<file path="src/rtl/neuraedge_pe_pkg.sv">
// Shared definitions for the NeuraEdge SIMD processing element and its array controller:
// derived widths, lane-vector types and accumulator saturation bounds.
package neuraedge_pe_pkg;

   localparam int DEF_LANES        = 4;
   localparam int DEF_DATA_WIDTH   = 8;
   localparam int DEF_WEIGHT_WIDTH = 8;
   localparam int DEF_ACCUM_WIDTH  = 32;

   localparam int PROD_W    = DEF_DATA_WIDTH + DEF_WEIGHT_WIDTH;
   localparam int MAX_ACC_W = 64;

   typedef logic [DEF_LANES-1:0][DEF_DATA_WIDTH-1:0]   act_vec_t;
   typedef logic [DEF_LANES-1:0][DEF_WEIGHT_WIDTH-1:0] weight_vec_t;
   typedef logic [DEF_LANES-1:0][PROD_W-1:0]           prod_vec_t;
   typedef logic [MAX_ACC_W-1:0]                       acc_word_t;

   // Largest representable accumulator value; callers keep the low acc_w bits.
   function automatic acc_word_t sat_max(input int acc_w, input logic is_signed);
      acc_word_t v;
      int        top;
      v   = '0;
      top = is_signed ? acc_w - 1 : acc_w;
      for (int i = 0; i < MAX_ACC_W; i++) begin
         if (i < top) begin
            v[i] = 1'b1;
         end
      end
      return v;
   endfunction

   // Smallest representable value, sign-extended across the full word when signed.
   function automatic acc_word_t sat_min(input int acc_w, input logic is_signed);
      acc_word_t v;
      v = '0;
      if (is_signed) begin
         for (int i = 0; i < MAX_ACC_W; i++) begin
            if (i >= acc_w - 1) begin
               v[i] = 1'b1;
            end
         end
      end
      return v;
   endfunction

endpackage

</file>
<file path="src/rtl/neuraedge_pe_adder_tree.sv">
// Combinational reduction of LANES products into one OUT_W sum; operands are sign- or
// zero-extended before the first level, unused leaves of the power-of-two tree are zero.
module neuraedge_pe_adder_tree
   import neuraedge_pe_pkg::*;
#(
   parameter int LANES = 4,
   parameter int IN_W  = 16,
   parameter int OUT_W = 32
)(
   input  logic                   is_signed,
   input  logic [LANES*IN_W-1:0]  in_vec,
   output logic [OUT_W-1:0]       sum
);

   localparam int LEVELS = $clog2(LANES);
   localparam int N      = 1 << LEVELS;

   // Heap layout: node[1] is the root, node[N..2N-1] are the leaves.
   logic [OUT_W-1:0] node [1:2*N-1];

   generate
      for (genvar gi = 0; gi < N; gi++) begin : g_leaf
         if (gi < LANES) begin : g_used
            if (OUT_W > IN_W) begin : g_ext
               logic msb;
               assign msb = is_signed & in_vec[gi*IN_W + IN_W - 1];
               assign node[N+gi] = {{(OUT_W-IN_W){msb}}, in_vec[gi*IN_W +: IN_W]};
            end else begin : g_same
               assign node[N+gi] = in_vec[gi*IN_W +: OUT_W];
            end
         end else begin : g_pad
            assign node[N+gi] = '0;
         end
      end

      for (genvar gi = 1; gi < N; gi++) begin : g_node
         assign node[gi] = node[2*gi] + node[2*gi+1];
      end
   endgenerate

   assign sum = node[1];

endmodule

</file>
<file path="src/rtl/neuraedge_simd_pe.sv">
// LANES-wide integer dot-product PE: S1 registers lane products, S2 reduces and accumulates
// with saturation; packet results are held in a valid/ready output register.
module neuraedge_simd_pe
   import neuraedge_pe_pkg::*;
#(
   parameter int LANES        = 4,
   parameter int DATA_WIDTH   = 8,
   parameter int WEIGHT_WIDTH = 8,
   parameter int ACCUM_WIDTH  = 32
)(
   input  logic                            clk,
   input  logic                            rst_n,
   input  logic                            cfg_signed,
   input  logic                            mac_clear,
   input  logic                            in_valid,
   output logic                            in_ready,
   input  logic [LANES*DATA_WIDTH-1:0]     in_data,
   input  logic [LANES*WEIGHT_WIDTH-1:0]   in_weight,
   input  logic                            in_last,
   output logic                            fwd_valid,
   output logic [LANES*DATA_WIDTH-1:0]     fwd_data,
   output logic [LANES*WEIGHT_WIDTH-1:0]   fwd_weight,
   output logic                            out_valid,
   input  logic                            out_ready,
   output logic [ACCUM_WIDTH-1:0]          out_accum,
   output logic                            out_sat
);

   localparam int LANE_PROD_W = DATA_WIDTH + WEIGHT_WIDTH;
   localparam int MIN_ACC_W   = LANE_PROD_W + $clog2(LANES);

   localparam acc_word_t SMAX_W = sat_max(ACCUM_WIDTH, 1'b1);
   localparam acc_word_t SMIN_W = sat_min(ACCUM_WIDTH, 1'b1);
   localparam acc_word_t UMAX_W = sat_max(ACCUM_WIDTH, 1'b0);

   localparam logic [ACCUM_WIDTH-1:0] SMAX = SMAX_W[ACCUM_WIDTH-1:0];
   localparam logic [ACCUM_WIDTH-1:0] SMIN = SMIN_W[ACCUM_WIDTH-1:0];
   localparam logic [ACCUM_WIDTH-1:0] UMAX = UMAX_W[ACCUM_WIDTH-1:0];

   generate
      if (ACCUM_WIDTH < MIN_ACC_W) begin : g_bad_acc_w
         $error("neuraedge_simd_pe: ACCUM_WIDTH too small for one full beat");
      end
      if (ACCUM_WIDTH > MAX_ACC_W) begin : g_wide_acc_w
         $error("neuraedge_simd_pe: ACCUM_WIDTH exceeds package saturation word");
      end
   endgenerate

   logic                         en;
   logic                         accept;
   logic                         s2_fire;

   logic                         s1_valid_reg;
   logic                         s1_last_reg;
   logic                         s1_signed_reg;
   logic [LANES*LANE_PROD_W-1:0] s1_prod_reg;
   logic [LANES*LANE_PROD_W-1:0] prod_next;

   logic [ACCUM_WIDTH-1:0]       acc_reg;
   logic [ACCUM_WIDTH-1:0]       acc_next;
   logic                         sticky_reg;
   logic                         sticky_next;

   logic [ACCUM_WIDTH-1:0]       sum;
   logic [ACCUM_WIDTH:0]         wide;
   logic [ACCUM_WIDTH-1:0]       nxt;
   logic                         clamp;

   logic                         out_valid_reg;
   logic [ACCUM_WIDTH-1:0]       out_accum_reg;
   logic                         out_sat_reg;

   logic                         fwd_valid_reg;
   logic [LANES*DATA_WIDTH-1:0]  fwd_data_reg;
   logic [LANES*WEIGHT_WIDTH-1:0] fwd_weight_reg;

   // A pending, unconsumed result freezes both stages.
   assign en       = !out_valid_reg || out_ready;
   assign in_ready = rst_n && en && !mac_clear;
   assign accept   = in_valid && in_ready;
   assign s2_fire  = en && s1_valid_reg && !mac_clear;

   generate
      for (genvar gi = 0; gi < LANES; gi++) begin : g_lane
         logic                   a_msb;
         logic                   w_msb;
         logic [LANE_PROD_W-1:0] a_ext;
         logic [LANE_PROD_W-1:0] w_ext;
         assign a_msb = cfg_signed & in_data[gi*DATA_WIDTH + DATA_WIDTH - 1];
         assign w_msb = cfg_signed & in_weight[gi*WEIGHT_WIDTH + WEIGHT_WIDTH - 1];
         assign a_ext = {{WEIGHT_WIDTH{a_msb}}, in_data[gi*DATA_WIDTH +: DATA_WIDTH]};
         assign w_ext = {{DATA_WIDTH{w_msb}}, in_weight[gi*WEIGHT_WIDTH +: WEIGHT_WIDTH]};
         // Truncated two's-complement product is exact in either mode at this width.
         assign prod_next[gi*LANE_PROD_W +: LANE_PROD_W] = a_ext * w_ext;
      end
   endgenerate

   always_ff @(posedge clk or negedge rst_n) begin
      if (!rst_n) begin
         s1_valid_reg  <= 1'b0;
         s1_last_reg   <= 1'b0;
         s1_signed_reg <= 1'b0;
         s1_prod_reg   <= '0;
      end else if (mac_clear) begin
         s1_valid_reg  <= 1'b0;
      end else if (en) begin
         s1_valid_reg <= accept;
         if (accept) begin
            s1_last_reg   <= in_last;
            s1_signed_reg <= cfg_signed;
            s1_prod_reg   <= prod_next;
         end
      end
   end

   neuraedge_pe_adder_tree #(
      .LANES (LANES),
      .IN_W  (LANE_PROD_W),
      .OUT_W (ACCUM_WIDTH)
   ) u_adder_tree (
      .is_signed (s1_signed_reg),
      .in_vec    (s1_prod_reg),
      .sum       (sum)
   );

   // One extra bit exposes signed overflow (top two bits differ) or unsigned carry-out.
   always_comb begin
      wide  = '0;
      nxt   = '0;
      clamp = 1'b0;
      if (s1_signed_reg) begin
         wide  = {acc_reg[ACCUM_WIDTH-1], acc_reg} + {sum[ACCUM_WIDTH-1], sum};
         clamp = wide[ACCUM_WIDTH] ^ wide[ACCUM_WIDTH-1];
         if (clamp) begin
            nxt = wide[ACCUM_WIDTH] ? SMIN : SMAX;
         end else begin
            nxt = wide[ACCUM_WIDTH-1:0];
         end
      end else begin
         wide  = {1'b0, acc_reg} + {1'b0, sum};
         clamp = wide[ACCUM_WIDTH];
         nxt   = clamp ? UMAX : wide[ACCUM_WIDTH-1:0];
      end
   end

   always_comb begin
      acc_next    = acc_reg;
      sticky_next = sticky_reg;
      if (mac_clear) begin
         acc_next    = '0;
         sticky_next = 1'b0;
      end else if (s2_fire) begin
         if (s1_last_reg) begin
            acc_next    = '0;
            sticky_next = 1'b0;
         end else begin
            acc_next    = nxt;
            sticky_next = sticky_reg | clamp;
         end
      end
   end

   always_ff @(posedge clk or negedge rst_n) begin
      if (!rst_n) begin
         acc_reg    <= '0;
         sticky_reg <= 1'b0;
      end else begin
         acc_reg    <= acc_next;
         sticky_reg <= sticky_next;
      end
   end

   // A new result may load in the same cycle the previous one is consumed.
   always_ff @(posedge clk or negedge rst_n) begin
      if (!rst_n) begin
         out_valid_reg <= 1'b0;
         out_accum_reg <= '0;
         out_sat_reg   <= 1'b0;
      end else if (s2_fire && s1_last_reg) begin
         out_valid_reg <= 1'b1;
         out_accum_reg <= nxt;
         out_sat_reg   <= sticky_reg | clamp;
      end else if (out_ready) begin
         out_valid_reg <= 1'b0;
      end
   end

   always_ff @(posedge clk or negedge rst_n) begin
      if (!rst_n) begin
         fwd_valid_reg  <= 1'b0;
         fwd_data_reg   <= '0;
         fwd_weight_reg <= '0;
      end else begin
         fwd_valid_reg <= accept;
         if (accept) begin
            fwd_data_reg   <= in_data;
            fwd_weight_reg <= in_weight;
         end
      end
   end

   assign fwd_valid  = fwd_valid_reg;
   assign fwd_data   = fwd_data_reg;
   assign fwd_weight = fwd_weight_reg;
   assign out_valid  = out_valid_reg;
   assign out_accum  = out_accum_reg;
   assign out_sat    = out_sat_reg;

endmodule

</file>
<file path="config.mk">
export PLATFORM = asap7
export DESIGN_NAME = neuraedge_simd_pe
export DESIGN_NICKNAME = d
export VERILOG_FILES = /design/src/rtl/neuraedge_pe_pkg.sv /design/src/rtl/neuraedge_pe_adder_tree.sv /design/src/rtl/neuraedge_simd_pe.sv
export SDC_FILE = /design/constraint.sdc
export NUM_CORES = 1
export LEC_CHECK = 0
export BUFFER_PORTS_ARGS = -buffer_cell BUFx2_ASAP7_75t_R
export CAP_MARGIN = 20
export CORE_MARGIN = 1.5
export CORE_UTILIZATION = 37
export CORNER = BC
export CTS_BUF_LIST = BUFx8_ASAP7_75t_R
export DETAILED_ROUTE_END_ITERATION = 8
export SLEW_MARGIN = 30
export SYNTH_ARGS = -nofsm -noshare
export SYNTH_HDL_FRONTEND = slang
export SYNTH_SLANG_ARGS = --single-unit
</file>
<file path="constraint.sdc">
# times in ps, capacitances in fF
create_clock -name clk -period 680 [get_ports clk]
set_clock_uncertainty 5 [all_clocks]
set_input_delay 0 -clock clk [delete_from_list [all_inputs] [get_ports clk]]
set_output_delay 0 -clock clk [all_outputs]
set_load 0.5 [all_outputs]
</file>
==> results.md, run 1 <==
* Nets at 3659
* Antenna-violating nets left at 0
* Final min period at 662.8 ps
* Die span in x at 33.84 um
* Crit Path Max Fanout at 14
* Global route hottest layer: M2
* CTS clk-pin slew, worst paths at 22 ps
* Final setup vio count at 0
* Req. time, crit path at 714 ps
* DPL Wire Length at 5964 um
* Slew Viols, Final at 0
* Worst-margin pin slew at 171.1 ps
* Worst Hold Class: input pin to flop
* CP Launch Type: flop
* Max reg flops at 64
* First-pass GRT wire length at 12370 um
* Syn. warnings at 1
* Register bit total from synthesis at 199
* RSZ-0062 raised after global routing: false
* Cell Rows at 113
* Rel. slew slack at 46.52%
* Grt M3 use at 16.55%
* H-Tree Depth at 4
* Syn Std Cell Area at 352.0 um^2
* Xor/xnor share of the synthesized area at 15.70%
* Cts bufs inserted at 17
* Final wirelength at 7853 um
* Largest net degree at the start of global routing at 86
* IO Count at 171
* Clk Tree Root Cell: BUFx8
* Status: completed
* Total track usage at 8.298%
* GR Overflow Total at 0
* Routed wire per std cell at 2.153 um
* IO buf count at 170
* Starting density of the core at 37.48%
* Syn avg cell area at 0.1235 um^2
* Vias/cell at 6.904
* Core ar. at 939.1 um^2
* Worst path bufs/invs at 6
* CP max-delay cell: FAx1
* Top delay family on crit path: adder cells
* CTS tree: done
* M2 Use GR at 20.63%
* Arrival time at the worst endpoint at 697 ps
* Fmax at 1.509 GHz
* Maximum Capacitance Violations at 0
* Worst Setup End Kind: flop
* Compound-Gate Fraction of Synth Area at 15.98%
* Largest family of logic cells by synthesized area: simple AND/OR/NAND/NOR gates
* Clock sink count at 199
* Share of post-route cells with drive strength above 1 at 42.67%
* Fraction of the mapped netlist area in simple logic gates at 20.02%
* GR M4 Demand/Resource at 1.832%
* Final hold vios at 0
* Iteration-0 DRC Markers at 567
* Fin crit share at 97.47%
* Inserted Diodes at 0
* Worst skew pair latency at 59 ps
* Die Ht at 33.84 um
* Register area share after synthesis at 21.43%
* Vias in the first global route at 22960
* Via Count at 25190
* Crit Path Category: flop to flop
* Post-synthesis adder-cell area fraction at 16.78%
* DR pass1 iterations at 4
* Unique masters post-synth at 41
* Clk buf depth at 2
* Crit-path max cell delay at 54 ps
* GPL Wtd Cong at 0.5756
* Die Footprint at 1145 um^2
* Setup_tns at 0 ps
* Area grow syn2layout at 12.96%
* Drt drc at 0
* Syn Inst Count at 2850
[layer usage]
layer,vias up,wire (um)
M7,-,0
M6,0,0
M5,2,141
M4,150,643
M3,1278,3827
M2,14530,3241
M1,9226,-
[through the flow]
step	area [um^2]	std cells	worst slack, ps	utilization [%]	hold WS, ps
after floorplan	360.9	3048	-8.725	-	-21.90
after global placement	372.9	3380	-29.57	39.71	20.18
after detailed placement	373.2	3381	-35.68	39.74	5.813
after CTS	395.8	3634	3.640	42.15	0.4007
after global routing	397.6	3648	0.06839	42.34	0.7328
final	397.6	3648	17.21	42.34	4.046
[tightest hold or removal path, cell delays in order]
cell	delay [ps]
BUFx2	10
BUFx2	20
BUFx2	23
AND3x1	13
AO21x1	13
[worst paths after layout]
| check | from | endpoint | slack (ps) | depth (start not counted) |
|---|---|---|---|---|
| setup / recovery | s1_prod_reg[9]$_DFFE_PN0P_ | out_accum[25]$_DFFE_PN0P_ | 17 | 25 |
| hold / removal | in_data[8] | s1_prod_reg[16]$_DFFE_PN0P_ | 4 | 5 |
| setup reg to reg | s1_prod_reg[9]$_DFFE_PN0P_ | out_accum[25]$_DFFE_PN0P_ | 17 | 25 |
| hold reg to reg | out_accum[14]$_DFFE_PN0P_ | out_accum[14]$_DFFE_PN0P_ | 34 | 1 |
| max in group asynchronous | rst_n | out_accum[24]$_DFFE_PN0P_ | 517 | 8 |
| min in group asynchronous | rst_n | acc_reg[29]$_DFFE_PN0P_ | 5 | 5 |
[placed cells by master, fill, tap and decap left out, types with 22 or more instances in the layout]
cell type    count
INVx1          547
BUFx2          385
AND2x2         321
XNOR2x2        254
FAx1           236
DFFASRHQNx1    199
TIEHIx1        199
AO21x1         194
NAND2x1        122
AND3x1         117
OA21x2         109
XOR2x2          85
MAJx2           83
NOR2x1          79
OR2x2           42
BUFx3           42
OR3x1           41
OAI22x1         32
OA211x2         28
AOI21x1         28
OAI21x1         27
AND4x1          22
[cell usage after synthesis, drive strengths merged]
cell         n  share of area [%]
MAJ         83                3.1
OA21       109                3.2
AOI21       28               0.93
NAND3        5               0.23
OR3         43                1.1
FA         236                 14
OAI22       32                1.3
AND4        22               0.64
AND5         6               0.20
OAI21       27               0.89
OR2         42                1.0
OR5          4               0.13
BUF        151                3.2
AOI221       9               0.52
AO22         4               0.15
OA31         9               0.56
AO211        5               0.33
OR4         19               0.55
XOR2        85                3.9
AOI22        6               0.25
OA211       28               0.93
OA221        2               0.13
AO31         4               0.27
AOI211       7               0.35
OA222        1              0.050
NOR2        79                2.0
AO21       194                4.8
DFFASRHQN  199                 21
AO32         6               0.20
AND2       322                8.0
NAND2      123                3.1
AO221       10               0.41
AND3       117                2.9
TIEHI        1              0.012
OA22        17               0.70
INV        551                6.8
XNOR2      259                 12
NOR3         5               0.23
[what timing repair did]
item | in CTS | in global routing
resized for setup | 3 | 0
endpoints found under the hold margin | 148 | 1
pin swaps | 4 | 6
hold buffers | 215 | 1
gates cloned | 1 | 0
setup buffers | 5 | 11
setup endpoints to repair | 58 | 57
[final cells by class]
class	instances	area (um^2)
Clock buffer	18	3.149
Clock inverter	14	3.164
Fill cell	4865	541.5
Inverter	551	24.19
Multi-Input combinational cell	1948	241.2
Sequential cell	199	75.44
Tap cell	283	8.252
Tie cell	199	8.704
Timing Repair Buffer	436	33.52
[logic make-up after synthesis]
kind of cell    after synthesis
compound gates              498
xor+xnor                    344
fa+ha+maj                   319
buf+inv                     702
flops                       199
other cells                   1
simple gates                787
Power of run 1 is left out: the tool's default activity adds up to more than one toggle a clock period on the data nets, which glitch-free logic cannot reach.
==> run 2: changes to the inputs <==
CORE_UTILIZATION = 30   (was 37)
==> results.md, run 2 (synthesized netlist as in run 1, its figures left out) <==
* Top delay family on crit path: simple AND/OR/NAND/NOR gates
* Core ar. at 1165 um^2
* H-Tree Depth at 4
* Commonest non-fill, non-tap cells in the layout: 546 x INVx1, 377 x BUFx2, 321 x AND2x2
* Inserted Diodes at 0
* Final hold vios at 0
* Final min period at 663.6 ps
* Worst skew pair latency at 59 ps
* IO Count at 171
* Hold slack final at 1.209 ps
* CP Launch Type: flop
* Final instance area at 396.6 um^2
* Req. time, crit path at 718 ps
* Final wirelength at 7973 um
* Maximum Capacitance Violations at 0
* GR Overflow Total at 0
* Cell Rows at 126
* Arrival time at the worst endpoint at 702 ps
* CTS clk-pin slew, worst paths at 17 ps
* Via Count at 25050
* Placed Cells at 3413
* CP max-delay cell: DFFASRHQNx1
* CTS tree: done
* Clock sink count at 199
* IO buf count at 170
* Vias/cell at 6.820
* Vias in the first global route at 22840
* First-pass GRT wire length at 12420 um
* Crit-path max cell delay at 40 ps
* DPL Wire Length at 6063 um
* Routed wire per std cell at 2.171 um
* Drt drc at 0
* Cts bufs inserted at 17
* Iteration-0 DRC Markers at 606
* GPL Wtd Cong at 0.5490
* Worst-margin pin slew at 203.0 ps
* Fmax at 1.507 GHz
* FF-to-FF Start: s1_prod_reg[26]$_DFFE_PN0P_
* Final WS setup at 16.39 ps
* Area grow syn2layout at 12.67%
* Reg-to-reg slack, setup at 16 ps
* Die Footprint at 1388 um^2
* Worst slack, placed at -17.09 ps
* Fill cells at 5611
* DR pass1 iterations at 4
* Clk Tree Root Cell: BUFx8
* Die Ht at 37.25 um
* Most frequent CP cell: FAx1
* Nets at 3651
* Share of post-route cells with drive strength above 1 at 42.54%
* Clk buf depth at 2
* Worst R2R Path Depth at 26
* Worst Setup End Kind: flop
* Final setup vio count at 0
* Crit Path Max Fanout at 11
* Reg-to-reg critical path endpoint: out_accum[22]$_DFFE_PN0P_
* Slew Viols, Final at 0
* Area after DPL at 373.9 um^2
* Fin crit share at 97.59%
* Starting density of the core at 30.22%
* Largest net degree at the start of global routing at 92
* Status: completed
* Total track usage at 6.942%
* Commonest non-fill, non-tap cell in the layout: INVx1
* Worst path bufs/invs at 5
* Non-Filler Instances at 3673
* Max reg flops at 64
* Worst Hold Class: input pin to async pin
* Rel. slew slack at 36.57%
* Antenna-violating nets left at 0
* Crit Path Category: flop to flop
* Die span in x at 37.25 um
-- run 2: through the flow --
stage | setup TNS (ps) | util [%]
after floorplan | -61.28 | -
after global placement | -292.2 | 32.11
after detailed placement | -390.3 | 32.11
after CTS | 0 | 33.90
after global routing | -13.69 | 34.05
final | 0 | 34.05
-- run 2: metal layers --
metal / up-vias / global-route usage, % / part of all wire (%) / routed length (um)
M4: 126 / 1.788 / 8.6 / 686
M2: 14410 / 16.90 / 40 / 3225
M1: 9206 / - / - / -
M6: 0 / 0 / 0 / 0
M7: - / 0 / 0 / 0
M5: 2 / 1.124 / 1.7 / 137
M3: 1305 / 13.92 / 49 / 3923
-- run 2: final cells by class --
class                      instances  area (um^2)  share of cell area (%)
multi-input combinational       1949        241.3                   60.86
tap                              316        9.215                   2.324
clock buffer                      18        3.149                  0.7941
clock inverter                    14        2.347                  0.5919
timing repair buffer             427        32.18                   8.114
inverter                         551        24.20                   6.103
sequential                       199        75.44                   19.02
tie                              199        8.704                   2.195
-- run 2: worst register-to-register path, delay by kind of cell (launching register included) --
family / cells / stage delay (ps)
buf+inv: 5 / 85
simple gates: 8 / 192
fa+ha+maj: 5 / 151
xor+xnor: 1 / 32
compound gates: 7 / 142
flops: 1 / 40
-- run 2: worst max-delay path by stage --
stage	from	end	slack (ps)	depth (start not counted)
detailed placement	s1_prod_reg[23]$_DFFE_PN0P_	acc_reg[10]$_DFFE_PN0P_	-17	23
global placement	s1_prod_reg[23]$_DFFE_PN0P_	acc_reg[9]$_DFFE_PN0P_	-13	23
floorplan	s1_prod_reg[17]$_DFFE_PN0P_	out_accum[22]$_DFFE_PN0P_	-9	29
CTS	s1_prod_reg[17]$_DFFE_PN0P_	acc_reg[10]$_DFFE_PN0P_	10	26
finish	s1_prod_reg[26]$_DFFE_PN0P_	out_accum[22]$_DFFE_PN0P_	16	26
global route	s1_prod_reg[33]$_DFFE_PN0P_	acc_reg[3]$_DFFE_PN0P_	-2	29
-- run 2: repair_timing --
action,CTS,global route
cloned,0,2
resized for setup,0,5
endpoints found under the hold margin,154,4
setup buffers,3,15
pin swaps,2,10
setup endpoints to repair,41,34
hold buffers,207,1
Power of run 2 is left out for the same reason.
==> run 3: changes to the inputs <==
CORE_ASPECT_RATIO = 1.1   (was not set)
==> results.md, run 3 (synthesized netlist as in run 1, its figures left out) <==
* IO Count at 171
* Largest net degree at the start of global routing at 88
* Starting density of the core at 30.28%
* Reg-to-reg slack, setup at 19 ps
* Slew Viols, Final at 0
* Max reg flops at 64
* Clk Tree Root Cell: BUFx8
* Die Footprint at 1388 um^2
* Die span in x at 35.66 um
* Crit Path Category: flop to flop
* Vias/cell at 6.747
* Crit Path Max Fanout at 12
* Worst path bufs/invs at 6
* Clk buf depth at 2
* Nets at 3675
* Final hold vios at 0
* Worst Setup End Kind: flop
* CP Launch Type: flop
* Worst Hold Class: input pin to flop
* Iteration-0 DRC Markers at 583
* Inserted Diodes at 0
* Commonest non-fill, non-tap cell in the layout: INVx1
* Area grow syn2layout at 13.58%
* Util after Layout at 34.39%
* Final min period at 660.6 ps
* Via Count at 25050
* Crit-path max cell delay at 43 ps
* IO buf count at 170
* CP max-delay cell: FAx1
* GR Overflow Total at 0
* Clock sink count at 199
* RSZ-0062 raised after global routing: true
* Arrival time at the worst endpoint at 696 ps
* Req. time, crit path at 716 ps
* Fin crit share at 97.14%
* Die Ht at 38.92 um
* Core ar. at 1162 um^2
* Commonest non-fill, non-tap cells in the layout: 547 x INVx1, 401 x BUFx2, 320 x AND2x2
* Routed wire per std cell at 2.145 um
* Hold slack final at 3.813 ps
* Worst-margin pin slew at 173.2 ps
* Final instance area at 399.8 um^2
* Status: completed
* Final wirelength at 7961 um
* First-pass GRT wire length at 12560 um
* GPL Wtd Cong at 0.5674
* Total track usage at 6.987%
* Fmax at 1.514 GHz
* Final setup vio count at 0
* Worst skew pair latency at 59 ps
* H-Tree Depth at 4
* Top delay family on crit path: adder cells
* Rel. slew slack at 45.88%
* Vias in the first global route at 23350
* Cell Rows at 132
* Area after DPL at 374.0 um^2
* Drt drc at 0
* Share of post-route cells with drive strength above 1 at 42.95%
* Maximum Capacitance Violations at 0
* CTS tree: done
* Cts bufs inserted at 17
* DR pass1 iterations at 4
* Antenna-violating nets left at 0
* DPL Wire Length at 6085 um
* CTS clk-pin slew, worst paths at 16 ps
[run 3: changes by cell type in the layout (fill, tap and decap cells not counted), moves of 2 or more]
| cell | change |
|---|---|
| BUFx2 | +24 |
| BUFx16f | +2 |
| INVx2 | -2 |
| INVx3 | -2 |
| INVx4 | +2 |
[run 3: through the flow]
stage,instances,setup TNS (ps),worst slack (ps)
5_1_grt,3712,-1.480,-1.480
3_5_place_dp,3424,-908.9,-24.89
4_1_cts,3700,0,0.9594
3_3_place_gp,3424,-719.2,-21.58
2_1_floorplan,3048,-61.28,-8.725
6_report,3712,0,19.42
[run 3: final timing paths]
path | cells past startpoint | endpoint | startpoint
min reg2reg | 1 | out_accum[14]$_DFFE_PN0P_ | out_accum[14]$_DFFE_PN0P_
min in group asynchronous | 6 | fwd_data[31]$_DFFE_PN0P_ | rst_n
max | 29 | out_accum[22]$_DFFE_PN0P_ | s1_prod_reg[17]$_DFFE_PN0P_
max in group asynchronous | 9 | fwd_data[9]$_DFFE_PN0P_ | rst_n
min | 5 | s1_prod_reg[0]$_DFFE_PN0P_ | in_weight[0]
max reg2reg | 29 | out_accum[22]$_DFFE_PN0P_ | s1_prod_reg[17]$_DFFE_PN0P_
[run 3: layer usage]
layer | GRT usage, % | vias up | wire (um)
M2 | 16.56 | 14440 | 3115
M6 | 0 | 0 | 0
M3 | 14.31 | 1208 | 4018
M4 | 1.770 | 144 | 665
M7 | 0 | - | 0
M5 | 1.302 | 0 | 161
M1 | - | 9250 | -
[run 3: what timing repair did]
| action | CTS | global route |
|---|---|---|
| setup buffers | 11 | 9 |
| hold buffers | 232 | 0 |
| endpoints found under the hold margin | 182 | 0 |
| pin swaps | 6 | 6 |
| setup endpoints to repair | 58 | 58 |
| resized for setup | 2 | 3 |
| gates cloned | 1 | 0 |
[run 3: tightest hold or removal path: stages]
cell and delay (ps):
BUFx2 10, BUFx2 21, BUFx2 20, AND3x1 12, AO21x1 12
[run 3: final cells by class]
class | count | area, um^2
tie cells | 199 | 8.704
clock inverters | 15 | 2.974
flip-flops and latches | 199 | 75.44
multi-input cells | 1948 | 241.2
inverters | 551 | 24.20
well taps | 331 | 9.652
fillers | 5624 | 762.7
repair buffers | 452 | 34.60
clock buffers | 17 | 2.974
Power of run 3 is left out for the same reason.
